<file path="src/rtl/pkt_rx_ctrl.sv">
// pkt_rx_ctrl: arms Shift_Buffer, hunts for a sync-qualified frame and hands its 44-bit payload downstream
module pkt_rx_ctrl #(
  parameter int TIMEOUT = 256,
  parameter int TCNT_W  = 16
) (
  input  logic        clk,
  input  logic        rst,
  input  logic        start,
  input  logic        abort,
  input  logic        auto_rearm,
  input  logic [63:0] sb_dout,
  input  logic        sb_pkt_rec,
  output logic        sb_en,
  output logic        sb_rst,
  output logic [43:0] pkt_data,
  output logic        pkt_valid,
  input  logic        pkt_ready,
  output logic        busy,
  output logic        timeout,
  output logic [7:0]  frame_cnt
);
  typedef enum logic [1:0] {IDLE, FLUSH, HUNT, HOLD} state_t;
  state_t state;
  logic [TCNT_W-1:0] tcnt;
  logic expired;
  logic unused_sync;
  assign expired = (TIMEOUT != 0) && (tcnt == TCNT_W'(TIMEOUT - 1));
  assign unused_sync = ^{sb_dout[63:58], sb_dout[36:32], sb_dout[8:0]};
  // Sequencer; every output is registered together with the state it belongs to
  always_ff @(posedge clk or negedge rst) begin
    if (!rst) begin
      state     <= IDLE;
      sb_en     <= 1'b0;
      sb_rst    <= 1'b1;
      pkt_data  <= '0;
      pkt_valid <= 1'b0;
      busy      <= 1'b0;
      timeout   <= 1'b0;
      frame_cnt <= '0;
      tcnt      <= '0;
    end else if (abort) begin
      state     <= IDLE;
      sb_en     <= 1'b0;
      sb_rst    <= 1'b0;
      pkt_valid <= 1'b0;
      busy      <= 1'b0;
    end else begin
      case (state)
        IDLE: begin
          sb_en  <= 1'b0;
          sb_rst <= start;
          if (start) begin
            state   <= FLUSH;
            busy    <= 1'b1;
            timeout <= 1'b0;
          end
        end
        FLUSH: begin
          state  <= HUNT;
          sb_rst <= 1'b0;
          sb_en  <= 1'b1;
          tcnt   <= '0;
        end
        HUNT: begin
          tcnt <= tcnt + TCNT_W'(1);
          if (sb_pkt_rec) begin
            state     <= HOLD;
            sb_en     <= 1'b0;
            pkt_valid <= 1'b1;
            pkt_data  <= {sb_dout[57:37], sb_dout[31:9]};
          end else if (expired) begin
            state   <= IDLE;
            sb_en   <= 1'b0;
            busy    <= 1'b0;
            timeout <= 1'b1;
          end
        end
        HOLD: begin
          if (pkt_valid && pkt_ready) begin
            pkt_valid <= 1'b0;
            frame_cnt <= frame_cnt + 8'd1;
            state     <= auto_rearm ? FLUSH : IDLE;
            sb_rst    <= auto_rearm;
            busy      <= auto_rearm;
          end
        end
        default: state <= IDLE;
      endcase
    end
  end
endmodule
</file>
<file path="config.mk">
export PLATFORM = ihp-sg13g2
export DESIGN_NAME = pkt_rx_ctrl
export DESIGN_NICKNAME = d
export VERILOG_FILES = /design/src/rtl/pkt_rx_ctrl.sv
export SDC_FILE = /design/constraint.sdc
export NUM_CORES = 1
export LEC_CHECK = 0
export ABC_AREA = 1
export BUFFER_PORTS_ARGS = -buffer_cell sg13g2_buf_2
export CORE_MARGIN = 30
export CORE_UTILIZATION = 51
export CTS_BUF_LIST = sg13g2_buf_4 sg13g2_buf_8
export DETAILED_ROUTE_END_ITERATION = 16
export GPL_TIMING_DRIVEN = 0
export PLACE_DENSITY = 0.83
export SETUP_SLACK_MARGIN = 0.15
export SLEW_MARGIN = 10
export SYNTH_ARGS = -nofsm -noshare
export SYNTH_HDL_FRONTEND = slang
export SYNTH_SLANG_ARGS = --single-unit
</file>
<file path="constraint.sdc">
create_clock -name clk -period 1.7 [get_ports clk]
set_clock_uncertainty 0.1 [all_clocks]
set_input_delay 0.34 -clock clk [delete_from_list [all_inputs] [get_ports clk]]
set_output_delay 0.34 -clock clk [all_outputs]
set_load 0.05 [all_outputs]
</file>
==> summary.md, run 1 <==
For the H-tree depth reported by CTS, the log shows 4. The synthesized net count was 341. The detail route stage leaves a number of antenna-violating nets equal to 0. STA classifies the critical path endpoint as a flop. The initialized floorplan defines 28 standard-cell rows. Data on the critical path is required at its endpoint by 1.80 ns. The clock slew seen by the registers of the worst setup and hold paths works out to 0.04 ns.

CTS placed an instance of sg13g2_buf_4 at the clock tree root. The number of I/O port buffers is 107. The tools report the number of iterations in the first detailed-routing pass as 4. The total number of cells along the worst setup path came out at 8. The worst hold path was traced through 2 stages. The slew at the pin closest to its max-slew limit is 0.285 ns. The path type of the worst setup path was reg2reg. The run finished, with violations left. The run gives 6840 um as the length of routed wiring on Metal2.

CTS saw 75 sinks. Across the run, the number of max-cap violations was 0. The total of fill cells in the finished design is 547, and the total grt overflow is 0. In the layout the commonest cells are sg13g2_buf_2, sg13g2_dfrbpq_1, sg13g2_mux2_1. By instance count, the cell type seen most on the critical path is sg13g2_nand2_1. Setup repair after global routing left no endpoint under its margin.

In this run the deepest clock path goes through 2 buffers. Summed over all layers, the routed wires come to 13100 um. The netlist uses 29 different library cells. The signal on the critical path passes through nand2_1 -> nor2_1 -> nand4_1 -> nor3_2 -> nand2_1 -> nor2_1 -> nand2_1 -> a22oi_1. The first global-routing pass estimated 19100 um of wire.

The share of the clock period used by the worst path after layout was 85.8%; the wire length on Metal3 was 6040 um. The worst hold path belongs to the class in2reg. For the number of endpoints failing setup at the final stage, the log shows 0. The tools report the via count of the first global-routing pass as 2610. For the worst-skew pair, the clock arrives at the later sink with an insertion delay of 0.33 ns.

Cell class contributing the biggest share of worst-path delay: simple AND/OR/NAND/NOR gates. Number of max-fanout violations in the final report: 1. Die extent in y: 167 um. The clock period could shrink to 1.46 ns. Total half-perimeter wirelength after legalization and detailed placement: 10600 um.

Number of failing hold endpoints at the final stage: 0. In this run, the number of DRC markers left after iteration 0 of detailed routing was 150. The logs give 0 for the number of pins with negative max-slew slack in the final report and 0 for the number of remaining DRC errors. The initial utilization of the core area, before any placement, comes to 51.8%.

The highest-delay cell along the critical path is sg13g2_dfrbpq_1. The register bit total from synthesis works out to 75. Number of warnings reported in the yosys synthesis log: 1. Total chip power: 6.75 mW. Last weighted congestion value of the routability-driven placer: 0.587. Summed over all cells, the static leakage comes to 288 nW. The number of buffers and inverters on the critical path is 0.

After detailed routing, the average wire length per cell comes to 30.6 um. The maximum fanout along the worst path is 5, and the total clock buffers created by CTS is 17. Entering global routing, the biggest net connects 17 pins.

The area growth from synthesis to layout is 28.8%. Measured against its own limit, the worst slew margin works out to 88.6%. The startpoint type of the worst setup path is a flop. Yosys attributes the largest share of cell area to sg13g2_dfrbpq_1, sg13g2_mux2_1, sg13g2_nand2_1, sg13g2_nor2_1, sg13g2_inv_1. The synthesized design spends more area on one cell type than any other, namely sg13g2_dfrbpq_1.

The net count of the finished layout is 497. VDD sags by at most 11.6 mV. The checks that failed: max-fanout violations. Counting every instance in the synthesized netlist gives 270. The mean post-synth cell area is 21.6 sq um, and the number of top-level design ports is 128. Number of antenna violations at the first check in global routing: 0. After routing, the total negative slack on setup checks comes to 0 ns. Power spread over the standard cell area amounts to 897 mW/mm^2. The tools report the netlist area before placement as 0.00584 sq mm. Of the synthesized area, sequential elements account for 62.9%. The stage delay of the slowest cell on the critical path came out at 0.22 ns.

At the worst endpoint, the arrival time is 1.56 ns. The number of diodes was 0. The depth of the worst register-to-register path is 8. TritonCTS built the clock tree. The width of the chip is 167 um, and the share of the synthesized area in the top cell type is 62.9%.

The overall die area is 0.0279 sq mm. Before CTS, the worst setup slack after placement is -0.529 ns. After detailed routing, the number of vias per cell comes to 5.88.

Global routing used 6.21% of the available tracks across all layers. The logs give 0 for the number of tap cells inserted and 2521 for the total number of vias. The tools report the share of the core filled with cells as 66.7%.

Across all setup checks in the final design, the least slack found is 0.242 ns. Timing would allow up to 0.686 GHz. Detailed routing placed a total of 266 um of wire on Metal4. After floorplanning, the core was sized to cover 0.0113 sq mm. Leaving out fill and tap cells, the most frequent cell in the layout is sg13g2_buf_2.

The ratio of cells with drive above 1 in the final layout works out to 35.0%.
==> cell usage after synthesis (all sizes together) <==
cell type  number
nand2b          6
nand3           7
mux2           44
nand3b          1
and2            4
a21oi          14
and3            1
xnor2           3
nor2b           4
nor2           22
dfrbpq         75
a221oi          2
a21o            1
o21ai           9
buf             5
a22oi           4
nand4           5
xor2            3
nand2          25
inv            26
nor4            2
nor3            7
==> power by group <==
part	internal, mW	switching [mW]
Combinational	0.721	1.40
Clock	0.717	0.467
Sequential	3.23	0.214
==> timing repair <==
item | in CTS | in global routing
hold buffers | 0 | 0
setup endpoints to repair | 45 | 40
gates resized for setup | 14 | 3
setup buffers | 0 | 11
pin swaps | 0 | 6
==> flip-flops by register name, summed over array words and instances, names as in the netlist <==
name       count
tcnt          16
pkt_data      44
state          2
pkt_valid      1
sb_rst         1
sb_en          1
frame_cnt      8
busy           1
timeout        1
==> path summary, 6_finish.rpt <==
check	start	endpoint	slack (ns)
worst max-delay path	tcnt[2]	tcnt[14]	0.24
worst min-delay path	sb_dout[42]	pkt_data[28]	0.1
worst max register to register	tcnt[2]	tcnt[14]	0.24
worst min register to register	frame_cnt[7]	frame_cnt[7]	0.18
max in group asynchronous	rst	pkt_data[12]	0.68
min in group asynchronous	rst	tcnt[14]	0.26
==> through the flow <==
stage	hold WS [ns]	cell area [sq um]	std cells
after floorplan	0.172	5840	270
after global placement	0.169	6810	377
after detailed placement	0.171	6950	396
after CTS	0.0878	7430	418
after global routing	0.0697	7530	429
final	0.0996	7530	429
==> worst register-to-register path, stage by stage, from the launching register on <==
cell,delay [ns]
sg13g2_dfrbpq_1,0.22
sg13g2_nand2_1,0.06
sg13g2_nor2_1,0.17
sg13g2_nand4_1,0.20
sg13g2_nor3_2,0.15
sg13g2_nand2_1,0.12
sg13g2_nor2_1,0.14
sg13g2_nand2_1,0.07
sg13g2_a22oi_1,0.09
==> final cells by class <==
| type | instances | area [sq um] | share of cell area [%] |
|---|---|---|---|
| multi-input combinational | 164 | 1930 | 25.6 |
| sequential | 75 | 3680 | 48.8 |
| clock buffer | 17 | 392 | 5.21 |
| buffer | 5 | 103 | 1.37 |
| inverter | 26 | 149 | 1.98 |
| timing repair buffer | 137 | 1250 | 16.6 |
| clock inverter | 5 | 27.2 | 0.362 |
==> cell families (layout without fill, tap and decap cells) <==
kind of cell	Yosys count	count (layout)	synth area share (%)
flip-flops	75	75	62.9
buffers and inverters	31	190	4.32
AND/OR/NAND/NOR	84	84	12.6
AO/OA/AOI/OAI	30	30	5.03
multiplexers	44	44	13.7
XOR/XNOR	6	6	1.49
==> metal layers <==
| layer | global-route usage, % | part of all wire, % | up-vias |
|---|---|---|---|
| Metal1 | - | - | 1292 |
| Metal2 | 14.9 | 52 | 1176 |
| Metal3 | 10.4 | 46 | 53 |
| Metal4 | 0 | 2.0 | 0 |
| Metal5 | 0 | 0 | - |
Note: power is estimated with default switching activity, not from simulation.
==> inputs of run 2 (changes only) <==
--- a/config.mk
+++ b/config.mk
@@ -8,11 +8,10 @@
 export ABC_AREA = 1
 export BUFFER_PORTS_ARGS = -buffer_cell sg13g2_buf_2
 export CORE_MARGIN = 30
-export CORE_UTILIZATION = 51
-export CTS_BUF_LIST = sg13g2_buf_4 sg13g2_buf_8
+export CORE_UTILIZATION = 50
 export DETAILED_ROUTE_END_ITERATION = 16
 export GPL_TIMING_DRIVEN = 0
-export PLACE_DENSITY = 0.83
+export PLACE_DENSITY = 0.81
 export SETUP_SLACK_MARGIN = 0.15
 export SLEW_MARGIN = 10
 export SYNTH_ARGS = -nofsm -noshare
==> run 2 against run 1 <==
The flow still finishes with violations (max-fanout violations). Non-clock buffer count shrank 5. First-iteration DRC count decreased by 9.3%. Combinational power hardly changed. Sequential share of layout area increased by 0.27 points. Worst setup slack got worse by 0.0096 ns. Final cell count fell by 1.2%. Hold slack got worse by 0.0025 ns. Register-to-register slack about the same. Largest cell class unchanged.
==> summary.md, run 2 (same netlist as run 1, synthesis figures left out) <==
The run finished, with violations left. The checks that failed: max-fanout violations. In this run the worst path has a maximum fanout of 6. The worst pin sits at a relative slew slack of 88.3%. The pre-antenna-repair detailed-routing pass consisted of 4 iterations. Based on the critical path, the design can be clocked at up to 0.681 GHz. The number of buffers between clock root and the deepest sink came out at 2. The register with the most flip-flops is pkt_data. The die is 168 um tall. The number of top-level design ports is 128, and the number of antenna-violating nets in the routed design is 0. In the final layout, the share of cells above drive strength 1 is 35.6%. The worst register-to-register path ends at tcnt[8]. For the total length of routed wires, the log shows 12700 um.

The clock slew seen by the registers of the worst setup and hold paths is 0.03 ns. The die covers 0.0283 sq mm. Detailed routing placed a total of 162 um of wire on Metal4. The category of the worst setup path capture point is a flop.

Capturing instance or port of the critical path: tcnt[8]. After detailed placement, the total cell area comes to 0.00695 sq mm. Dividing the detail-routed via count by the number of cells gives 5.70. The die is 168 um wide. The library cells used most frequently in the layout, excluding fill and tap cells, are sg13g2_buf_2, sg13g2_dfrbpq_1, sg13g2_mux2_1. Dividing the detail-routed wire length by the instance count gives 29.9 um. In the routed design, unresolved DRC markers number 0. The worst setup path is launched from a flop. Data on the critical path is required at its endpoint by 1.79 ns.

Number of max-fanout violations in the final report: 1. The most critical setup path has its startpoint at state[1]. The number of endpoints failing setup at the final stage was 0. For the worst flop-to-flop path, the logic depth is 8.

The number of failing hold endpoints at the final stage was 0. The path type of the worst setup path is reg2reg. The flow inserted 0 tap cells.

The slew at the pin closest to its max-slew limit came out at 0.293 ns. Leaving out fill and tap cells, the most frequent cell in the layout is sg13g2_buf_2. Final design instance area without fill: 0.00748 sq mm. The total half-perimeter wirelength after legalization and detailed placement is 10300 um. The number of pins with negative max-slew slack in the final report is 0. The last weighted congestion value of the routability-driven placer is 0.570, and the clock insertion delay at the later pin of the skew report is 0.33 ns. Across the VDD grid, the largest voltage drop is 6.88 mV. The via count of the first global-routing pass came out at 2582.

The flip-flop count of the largest register after layout works out to 44. The logs give 0 ns for the final total negative setup slack and 0.0970 ns for the smallest hold slack. At the end of the flow, the number of nets in the layout was 492. The worst hold path belongs to the class in2reg. Detailed routing placed a total of 5630 um of wire on Metal3.

Dividing the final minimum period by the clock period gives 86.3%. The total overflow left after global routing is 0. Setup repair after global routing left no endpoint under its margin.

The tool flagged a number of max-cap violations equal to 0. The run gives 0 as the number of antenna violations at the first check in global routing. The root buffer cell was sg13g2_buf_4. The leakage power of the design was 298 nW.

The largest registers in the layout are pkt_data (44), tcnt (16), frame_cnt (8). The logs give 0.0114 sq mm for the area of the core and 51.3% for the initial core utilization. The global-route wire length before repair was 18600 um. The highest layer used for signal routing was Metal4. Input and output buffers added on the ports amount to 107.

In this run, the number of DRC markers left after iteration 0 of detailed routing was 136. Origin of the worst min-delay path: sb_dout[52]. The combined global-route utilization of all metal layers is 6.01%. The number of hold buffers added after CTS was 0.

The clock period could shrink to 1.47 ns. Counting the buffers created by CTS gives 17. Power density of the placed cells: 897 mW/mm^2. Minimum setup slack after placement: -0.523 ns. Entering global routing, the biggest net connects 17 pins.

Length of routed wiring on Metal2: 6870 um. The tools report the reg-to-reg critical path startpoint as state[1]. Once routing completed, OpenROAD measured the worst setup slack at 0.232 ns.

Total number of vias: 2418. From synthesis to final layout, the design area changed by 28.1%. For flop-to-flop paths, the worst setup slack is 0.23 ns. The H-tree depth reported by CTS was 4. The floorplan has 28 rows. TritonCTS built the clock tree.

The total chip power was 6.71 mW. STA puts the critical path data arrival time at 1.56 ns. Clock tree synthesis found a total of 75 sinks. The run gives 0 as the number of diodes.
==> run 2: area by class of cell <==
type | count | area [sq um]
sequential | 75 | 3680
buffer | 5 | 103
multi-input combinational | 164 | 1930
inverter | 26 | 151
timing repair buffer | 132 | 1200
clock buffer | 17 | 392
fill | 545 | 3900
clock inverter | 5 | 27.2
==> run 2: worst max-delay path, stage by stage, from the launching register on <==
cell	delay, ns
sg13g2_dfrbpq_1	0.23
sg13g2_inv_2	0.08
sg13g2_nand2b_1	0.08
sg13g2_nand2_2	0.11
sg13g2_nor3_2	0.15
sg13g2_nand3_1	0.17
sg13g2_nor2_2	0.12
sg13g2_nand2b_1	0.14
sg13g2_a221oi_1	0.14
==> run 2: repair_timing <==
action | 4_1_cts | 5_1_grt
endpoints found under the setup margin | 46 | 38
pin swaps | 1 | 4
setup buffers | 1 | 5
resized for setup | 13 | 5
==> run 2: through the flow <==
stage,util (%),cells
6_report,65.8,424
5_1_grt,65.8,424
4_1_cts,65.3,419
3_5_place_dp,61.1,396
3_3_place_gp,59.9,377
2_1_floorplan,-,270
==> run 2: how the worst min path moves through the flow <==
stage | endpoint | slack [ns] | cells after the start
after detailed placement | frame_cnt[7] | 0.17 | 1
after floorplan | tcnt[3] | 0.17 | 2
after CTS | pkt_data[28] | 0.09 | 2
after global placement | frame_cnt[7] | 0.17 | 1
final | pkt_data[38] | 0.1 | 2
after global routing | pkt_data[32] | 0.07 | 2
==> run 2: routing by layer <==
| metal | vias up | global-route usage [%] |
|---|---|---|
| Metal5 | - | 0 |
| Metal4 | 0 | 0 |
| Metal3 | 26 | 9.70 |
| Metal2 | 1107 | 14.9 |
| Metal1 | 1285 | - |
==> run 2: power breakdown <==
| group | switching (mW) | internal [mW] |
|---|---|---|
| sequential | 0.208 | 3.23 |
| clock | 0.455 | 0.717 |
| combinational | 1.39 | 0.716 |
| total | 2.05 | 4.66 |
